<file path="src/rtl/snake_pkg.sv">
// Shared command encodings and default timing constants for the game input stage.
package snake_pkg;

   typedef logic [1:0] ctrl_t;

   localparam ctrl_t CTRL_KEY0 = 2'b00;
   localparam ctrl_t CTRL_KEY1 = 2'b01;
   localparam ctrl_t CTRL_KEY2 = 2'b10;
   localparam ctrl_t CTRL_NONE = 2'b11;

   localparam int unsigned DEFAULT_DEBOUNCE_CYCLES = 500000;
   localparam int unsigned DEFAULT_FIFO_DEPTH      = 4;
   localparam int unsigned DEFAULT_REPEAT_CYCLES   = 25000000;

endpackage

</file>
<file path="src/rtl/key_debouncer.sv">
// One raw active-low key: 2-flop synchronizer, debounce counter, stable level, press pulse.
// Optional auto-repeat counter under `KEY_REPEAT_EN.
module key_debouncer
   import snake_pkg::*;
#(
   parameter int unsigned DEBOUNCE_CYCLES = DEFAULT_DEBOUNCE_CYCLES,
   parameter int unsigned REPEAT_CYCLES   = DEFAULT_REPEAT_CYCLES
) (
   input  logic OSC_50,
   input  logic rst,
   input  logic key_n_i,
   output logic level_o,
   output logic press_o
);

   localparam int unsigned CW = (DEBOUNCE_CYCLES > 1) ? $clog2(DEBOUNCE_CYCLES) : 1;

   logic [1:0]    sync_q;
   logic [CW-1:0] cnt_q, cnt_d;
   logic          level_q, level_d;
   logic          press_q, press_d;
   logic          raw_pressed;

   assign raw_pressed = ~sync_q[1];

`ifdef KEY_REPEAT_EN
   localparam int unsigned RW = (REPEAT_CYCLES > 1) ? $clog2(REPEAT_CYCLES) : 1;
   logic [RW-1:0] rep_q, rep_d;
`else
   logic rep_unused;
   assign rep_unused = (REPEAT_CYCLES != 0);
`endif

   always_comb begin
      cnt_d   = '0;
      level_d = level_q;
      press_d = 1'b0;
      if (raw_pressed != level_q) begin
         if (cnt_q == CW'(DEBOUNCE_CYCLES - 1)) begin
            level_d = raw_pressed;
            press_d = raw_pressed;
         end else begin
            cnt_d = cnt_q + 1'b1;
         end
      end
`ifdef KEY_REPEAT_EN
      // Period counts from the edge where the stable level went pressed.
      rep_d = '0;
      if (level_q) begin
         if (rep_q == RW'(REPEAT_CYCLES - 1)) begin
            press_d = 1'b1;
         end else begin
            rep_d = rep_q + 1'b1;
         end
      end
`endif
   end

   always_ff @(posedge OSC_50 or posedge rst) begin
      if (rst) begin
         sync_q  <= 2'b11;
         cnt_q   <= '0;
         level_q <= 1'b0;
         press_q <= 1'b0;
`ifdef KEY_REPEAT_EN
         rep_q   <= '0;
`endif
      end else begin
         sync_q  <= {sync_q[0], key_n_i};
         cnt_q   <= cnt_d;
         level_q <= level_d;
         press_q <= press_d;
`ifdef KEY_REPEAT_EN
         rep_q   <= rep_d;
`endif
      end
   end

   assign level_o = level_q;
   assign press_o = press_q;

endmodule

</file>
<file path="src/rtl/turn_command_buffer.sv">
// Debounced keys -> priority-encoded turn commands -> FIFO released one per game tick.
// Auto-repeat of held keys is enabled with `KEY_REPEAT_EN.
module turn_command_buffer
   import snake_pkg::*;
#(
   parameter int unsigned DEBOUNCE_CYCLES = DEFAULT_DEBOUNCE_CYCLES,
   parameter int unsigned FIFO_DEPTH      = DEFAULT_FIFO_DEPTH,
   parameter int unsigned REPEAT_CYCLES   = DEFAULT_REPEAT_CYCLES
) (
   input  logic                        OSC_50,
   input  logic                        rst,
   input  logic [2:0]                  key_n,
   input  logic                        tick,
   output ctrl_t                       control,
   output logic [$clog2(FIFO_DEPTH):0] fifo_level,
   output logic                        overflow,
   output logic [2:0]                  key_level
);

   localparam int unsigned AW = $clog2(FIFO_DEPTH);
   localparam int unsigned LW = AW + 1;

   logic [2:0] press;

   for (genvar i = 0; i < 3; i++) begin : g_key
      key_debouncer #(
         .DEBOUNCE_CYCLES (DEBOUNCE_CYCLES),
         .REPEAT_CYCLES   (REPEAT_CYCLES)
      ) u_deb (
         .OSC_50  (OSC_50),
         .rst     (rst),
         .key_n_i (key_n[i]),
         .level_o (key_level[i]),
         .press_o (press[i])
      );
   end

   ctrl_t          mem_q [FIFO_DEPTH];
   logic [AW-1:0]  wr_q, wr_d, rd_q, rd_d;
   logic [LW-1:0]  level_q, level_d;
   ctrl_t          control_q, control_d;
   logic           ovf_q, ovf_d;
   ctrl_t          push_code;
   logic           push, push_ok, pop, empty, full, collision;

   always_comb begin
      push_code = CTRL_NONE;
      if (press[0])      push_code = CTRL_KEY0;
      else if (press[1]) push_code = CTRL_KEY1;
      else if (press[2]) push_code = CTRL_KEY2;
      push      = |press;
      collision = (press & (press - 3'd1)) != 3'd0;
      empty     = (level_q == '0);
      full      = (level_q == LW'(FIFO_DEPTH));
      // A pop is resolved before the push, so a full FIFO still accepts on a tick.
      pop       = tick && !empty;
      push_ok   = push && (!full || pop);

      control_d = control_q;
      if (tick) control_d = empty ? CTRL_NONE : mem_q[rd_q];

      wr_d    = push_ok ? wr_q + 1'b1 : wr_q;
      rd_d    = pop ? rd_q + 1'b1 : rd_q;
      level_d = level_q;
      if (push_ok && !pop)      level_d = level_q + 1'b1;
      else if (!push_ok && pop) level_d = level_q - 1'b1;

      ovf_d = ovf_q | collision | (push && !push_ok);
   end

   always_ff @(posedge OSC_50) begin
      if (push_ok) mem_q[wr_q] <= push_code;
   end

   always_ff @(posedge OSC_50 or posedge rst) begin
      if (rst) begin
         wr_q      <= '0;
         rd_q      <= '0;
         level_q   <= '0;
         control_q <= CTRL_NONE;
         ovf_q     <= 1'b0;
      end else begin
         wr_q      <= wr_d;
         rd_q      <= rd_d;
         level_q   <= level_d;
         control_q <= control_d;
         ovf_q     <= ovf_d;
      end
   end

   assign control    = control_q;
   assign fifo_level = level_q;
   assign overflow   = ovf_q;

endmodule

</file>
<file path="config.mk">
export PLATFORM = ihp-sg13g2
export DESIGN_NAME = turn_command_buffer
export DESIGN_NICKNAME = d
export VERILOG_FILES = /design/src/rtl/snake_pkg.sv /design/src/rtl/key_debouncer.sv /design/src/rtl/turn_command_buffer.sv
export SDC_FILE = /design/constraint.sdc
export NUM_CORES = 1
export LEC_CHECK = 0
export BUFFER_PORTS_ARGS = -buffer_cell sg13g2_buf_1
export CORE_UTILIZATION = 30
export DETAILED_ROUTE_END_ITERATION = 10
export GPL_TIMING_DRIVEN = 0
export PLACE_DENSITY = 0.54
export SYNTH_ARGS = -nofsm -noshare
export SYNTH_HDL_FRONTEND = slang
export SYNTH_SLANG_ARGS = --single-unit
</file>
<file path="constraint.sdc">
create_clock -name OSC_50 -period 3.9 [get_ports OSC_50]
set_input_delay 0 -clock OSC_50 [delete_from_list [all_inputs] [get_ports OSC_50]]
set_output_delay 0 -clock OSC_50 [all_outputs]
set_load 0.1 [all_outputs]
</file>
==> results of run 1 <==
## flip-flops by register name (all words and copies together) (netlist names)
signal and count:
g_key.u_deb.cnt_q 57, mem_q 8, g_key.u_deb.sync_q 6, fifo_level 3, g_key.u_deb.level_o 3, g_key.u_deb.press_o 3
control 2, rd_q 2, wr_q 2, overflow 1
## cell usage after synthesis (all sizes together), types with 15 or more instances
cell,n
buf,35
dfrbpq,87
inv,27
mux2,17
nand2,22
nand3,25
nand4,22
nor2,56
nor3,16
nor4,27
xnor2,36
xor2,15
## kinds of logic (layout without fill, tap and decap cells)
kind of cell,Yosys count,in the layout,synth area share
AOI/OAI and AO/OA,28,28,0.0342
xor gates and xnor gates,51,51,0.0912
buffers and inverters,62,126,0.0640
DFF,87,87,0.525
muxes,19,19,0.0474
other,1,8,0.000894
and+or+nand+nor,202,202,0.237
## cell usage in the layout, fill, tap and decap left out, types with 11 or more instances in the layout
cell,count
o21ai_1,12
nor3_1,14
nor2_1,56
buf_1,54
buf_16,16
nor4_1,23
nand4_1,22
inv_1,36
nand3_1,25
xor2_1,15
nand2_1,22
a21oi_1,11
dfrbpq_1,87
xnor2_1,36
mux2_1,17
## final cells by class
class	instances	area, sq um	area share
Multi-Input combinational cell	300	3330	0.359
Tie cell	8	58.1	0.00627
Buffer	35	372	0.0401
Clock inverter	9	49.0	0.00529
Inverter	27	147	0.0159
Clock buffer	17	749	0.0809
Sequential cell	87	4260	0.460
Timing Repair Buffer	38	303	0.0327
## critical path: stages (launching register included)
cell,delay [ns]
dfrbpq_1,0.18
buf_8,0.08
nand4_1,0.24
nor4_2,0.32
mux2_1,0.22
nor4_1,0.14
## final timing paths
kind | from | endpoint | slack [ns] | depth (start not counted)
max in group asynchronous | rst | g_key[1].u_deb.cnt_q[0] | 3.09 | 6
min in group asynchronous | rst | rd_q[1] | 0.23 | 4
worst min-delay path | tick | fifo_level[2] | 0.05 | 3
worst min register to register | g_key[1].u_deb.sync_q[0] | g_key[1].u_deb.sync_q[1] | 0.19 | 0
worst max register to register | g_key[1].u_deb.cnt_q[6] | g_key[1].u_deb.cnt_q[17] | 2.56 | 5
worst max-delay path | g_key[1].u_deb.cnt_q[6] | g_key[1].u_deb.cnt_q[17] | 2.56 | 5
## report_power, final
| group | switching [mW] | total, mW | internal, mW |
|---|---|---|---|
| logic | 0.0639 | 0.111 | 0.0475 |
| clock network | 0.279 | 0.900 | 0.620 |
| registers | 0.0126 | 1.25 | 1.24 |
## routing by layer
layer / up-vias / track usage / part of all wire
Metal3: 31 / 0.0678 / 0.43
Metal2: 1449 / 0.113 / 0.56
Metal4: 0 / 0.000223 / 0.0099
Metal1: 1750 / - / -
Metal5: - / 0 / 0
## timing repair
item                                    in CTS  in global routing
endpoints found under the setup margin       0                  0
endpoints found under the hold margin        3                  0
hold buffers                                 3                  0
setup buffers                                0                  0
==> flow_metrics.tcl, run 1 <==
set metrics [dict create \
    status "finished, violations left" \
    failed_checks "max-fanout violations" \
    synth_seq_cells 87 \
    synth_seq_area_share 0.525 \
    worstPathArrival_ns 1.48 \
    holdWs_ns 0.0473 \
    setup_tns_ns 0 \
    drt_iter0_drc 125 \
    cts_tree "done" \
    dr.pass1.iters 4 \
    pwr_density_cell_nw_per_um2 244 \
    synth_cells 450 \
    core-area_sq_um 26700 \
    clock.fmax_mhz 747 \
    cts.path.max_buffers 2 \
    drv_fanout 1 \
    worst_slack_ns 2.56 \
    synth_cell_types 33 \
    startpoint_type "flop" \
    clock_sinks 87 \
    fin_cells 521 \
    detail_route.wl_per_cell_um 23.5 \
    period_needed_ns 1.34 \
    yosysWarnings 1 \
    period_share 0.343 \
    track_usage 0.0441 \
    row_count 43 \
    cts_resized 0 \
    max-vdd-ir-drop_uv 3080 \
    dieArea_sq_um 39800 \
    leakage_nw 1130 \
    drt-metal2-wl_mm 6.88 \
    grt_pass1_wl_mm 20.7 \
    dr_wl_metal4_um 121 \
    grt_max_degree 17 \
    fin_util 0.347 \
    netlist_area_sq_um 8110 \
    area_growth_pct 14.2 \
    slew_headroom 0.830 \
    min_path_type "input port to flop" \
    cts-root-buf "buf_8" \
    taps 0 \
    globalplace.congestion 0.455 \
    die-height_um 199 \
    antenna_found_initial 0 \
    grt-ovfl-total 0 \
    portBuffers 14 \
    crit_type "flop to flop" \
    metal3_length_mm 5.25 \
    cp_data_required_time_ns 4.04 \
    routed_via_density 6.20 \
    hold_violations 0 \
    postSynth.topFlopCell "dfrbpq_1" \
    avgSynthCellArea_sq_um 18.0 \
    antenna_left 0 \
    drive_above_1_share 0.0768 \
    finalWirelength_mm 12.3 \
    fin_skew_ns 0.00386 \
    cts.clk_slew.worst_paths_ns 0.03 \
    cts_max_level 4 \
    cp-end-kind "flop" \
    grt_pass1_vias 3435 \
    synth.top_cell.area_share 0.525 \
    fillers 1706 \
    dp_hpwl_mm 9.06 \
    vias 3230 \
    p_total_mw 2.26 \
    route.detailed.drc 0 \
    place_area_sq_um 8420 \
    final-max-slew-violation-count 0 \
    synth.area.top_cells "dfrbpq_1, xnor2_1, nor2_1" \
    crit_path_max_fanout 7 \
    numCtsBuffers 17 \
    post-route-cell-area_sq_um 9270 \
    pre_cts_slack_ns 2.60 \
    tightest_slew_ns 0.428 \
    initial_utilization 0.304 \
    ioPinCount 15 \
    die_w_um 199 \
    max_cap_violations 0 \
    diodes 0 \
    final_nets 520 \
    placed_cells 492 \
    clk_latency_ns 0.29 \
    rsz0062_at_grt "no" \
    yosys.area.top_type "dfrbpq_1" \
    setup-violations-final 0 \
]
Power figures use the tool's default switching activity.
==> run 2: changes to the inputs <==
==> constraint.sdc (replaced) <==
create_clock -name OSC_50 -period 1.37 [get_ports OSC_50]
set_input_delay 0 -clock OSC_50 [delete_from_list [all_inputs] [get_ports OSC_50]]
set_output_delay 0 -clock OSC_50 [all_outputs]
set_load 0.1 [all_outputs]
==> run 2 against run 1 <==
Net effect:
- the flow still finishes with violations (max-fanout violations)
- maximum frequency up 6.9%
- sequential share of layout area down 0.18 points
- clock power rose to 2.9 times the previous value
- setup slack worse by 2.4 ns
- combinational power rose to 2.9 times the previous value
- clock skew up 0.0011 ns
- clock-buffer cell count unchanged
- die area unchanged
- global-route usage about the same
- sequential cell count unchanged
- first-iteration DRC count down 14%
- largest power group unchanged
- highest routed layer is now Metal5
==> flow_metrics.tcl, run 2 (synthesis gave the netlist of run 1 again) <==
set metrics [dict create \
    status "finished, violations left" \
    failed_checks "max-fanout violations" \
    dr.pass1.iters 4 \
    dr_wl_metal4_um 172 \
    portBuffers 14 \
    dp_hpwl_mm 9.04 \
    initial_utilization 0.304 \
    ioPinCount 15 \
    clk_latency_ns 0.29 \
    worstPathArrival_ns 1.40 \
    min_path_type "input port to flop" \
    cts_max_level 4 \
    drt_iter0_drc 108 \
    leakage_nw 1130 \
    cts-root-buf "buf_8" \
    final_cell_mix "dfrbpq_1, buf_1, nor2_1" \
    grt-ovfl-total 0 \
    pre_cts_slack_ns 0.0426 \
    die_w_um 199 \
    period_needed_ns 1.25 \
    finalWirelength_mm 12.3 \
    grt_pass1_wl_mm 20.6 \
    diodes 0 \
    pwr_density_cell_nw_per_um2 694 \
    drive_above_1_share 0.0821 \
    tightest_slew_ns 0.428 \
    dieArea_sq_um 39800 \
    clock.fmax_mhz 798 \
    startpoint_type "flop" \
    drv_fanout 1 \
    hold_violations 0 \
    final-max-slew-violation-count 0 \
    reg_top3 "g_key.u_deb.cnt_q (57), mem_q (8), g_key.u_deb.sync_q (6)" \
    worst_slack_ns 0.118 \
    seq_area_sq_um 4260 \
    antenna_left 0 \
    clock_sinks 87 \
    cts.path.max_buffers 2 \
    cp-end-kind "flop" \
    globalplace.congestion 0.456 \
    numCtsBuffers 17 \
    route.detailed.drc 0 \
    max_cap_violations 0 \
    antenna_found_initial 0 \
    fillers 1699 \
    slew_headroom 0.829 \
    crit_path_max_fanout 7 \
    track_usage 0.0438 \
    die-height_um 199 \
    layout_commonest_cell "dfrbpq_1" \
    final_nets 523 \
    max-vdd-ir-drop_uv 9750 \
    taps 0 \
    crit_type "flop to flop" \
    area_growth_pct 14.6 \
    routed_via_density 6.20 \
    max_flop_register "g_key.u_deb.cnt_q" \
    fin_skew_ns 0.00497 \
    cts.clk_slew.worst_paths_ns 0.03 \
    setup_tns_ns 0 \
    detail_route.wl_per_cell_um 23.4 \
    setup-violations-final 0 \
    period_share 0.914 \
    grt_max_degree 17 \
    cts_tree "done" \
    largest_reg_flops 57 \
    core-area_sq_um 26700 \
    multi_input_area_sq_um 3340 \
    metal3_length_mm 5.27 \
    vias 3247 \
    drt-metal2-wl_mm 6.80 \
    rsz0062_at_grt "no" \
    grt_pass1_vias 3423 \
    cp_data_required_time_ns 1.52 \
    row_count 43 \
]
run 2: path summary, 6_finish.rpt:
check	slack [ns]	depth (start not counted)	endpoint	startpoint
hold / removal	0.06	3	fifo_level[2]	tick
setup / recovery	0.12	6	g_key[0].u_deb.cnt_q[17]	g_key[0].u_deb.cnt_q[0]
max in group asynchronous	0.51	6	g_key[2].u_deb.cnt_q[0]	rst
setup reg to reg	0.12	6	g_key[0].u_deb.cnt_q[17]	g_key[0].u_deb.cnt_q[0]
hold reg to reg	0.19	0	g_key[1].u_deb.sync_q[1]	g_key[1].u_deb.sync_q[0]
min in group asynchronous	0.22	4	rd_q[0]	rst
run 2: worst max-delay path, cell delays in order, from the launching register on:
cell and delay, ns:
dfrbpq_1 0.19, buf_8 0.08, nand4_1 0.09, buf_1 0.17, nor4_2 0.23, mux2_1 0.21, nor4_1 0.13
run 2: power breakdown:
group          internal, mW  switching [mW]  total (mW)
Clock                  1.77           0.805        2.57
Combinational         0.135           0.182       0.317
Sequential             3.53          0.0351        3.56
run 2: stage by stage:
| step | area (sq um) | std cells | total power [mW] | hold slack [ns] | utilization |
|---|---|---|---|---|---|
| detailed placement | 8410 | 491 | 3.91 | 0.121 | 0.315 |
| global route | 9300 | 524 | 6.63 | 0.0610 | 0.349 |
| global placement | 8270 | 471 | 3.89 | 0.120 | 0.310 |
| floorplan | 8170 | 457 | 3.84 | 0.0508 | - |
| finish | 9300 | 524 | 6.45 | 0.0563 | 0.349 |
| CTS | 9260 | 520 | 6.51 | 0.0441 | 0.347 |
run 2: repair_timing:
item	in CTS	in global routing
hold buffers	3	0
setup endpoints to repair	0	5
resized for setup	0	1
endpoints found under the hold margin	3	0
setup buffers	0	4
run 2: final cells by class:
type | instances | area share
timing repair buffer | 41 | 0.0351
buffer | 35 | 0.0400
tie | 8 | 0.00624
clock buffer | 17 | 0.0806
multi-input combinational | 300 | 0.359
clock inverter | 9 | 0.00527
inverter | 27 | 0.0160
sequential | 87 | 0.458
run 2: layer usage:
layer | global-route usage | up-vias | part of all wire
Metal5 | 0 | - | 0.0011
Metal4 | 0 | 2 | 0.014
Metal3 | 0.0675 | 40 | 0.43
Metal2 | 0.112 | 1450 | 0.55
Metal1 | - | 1755 | -
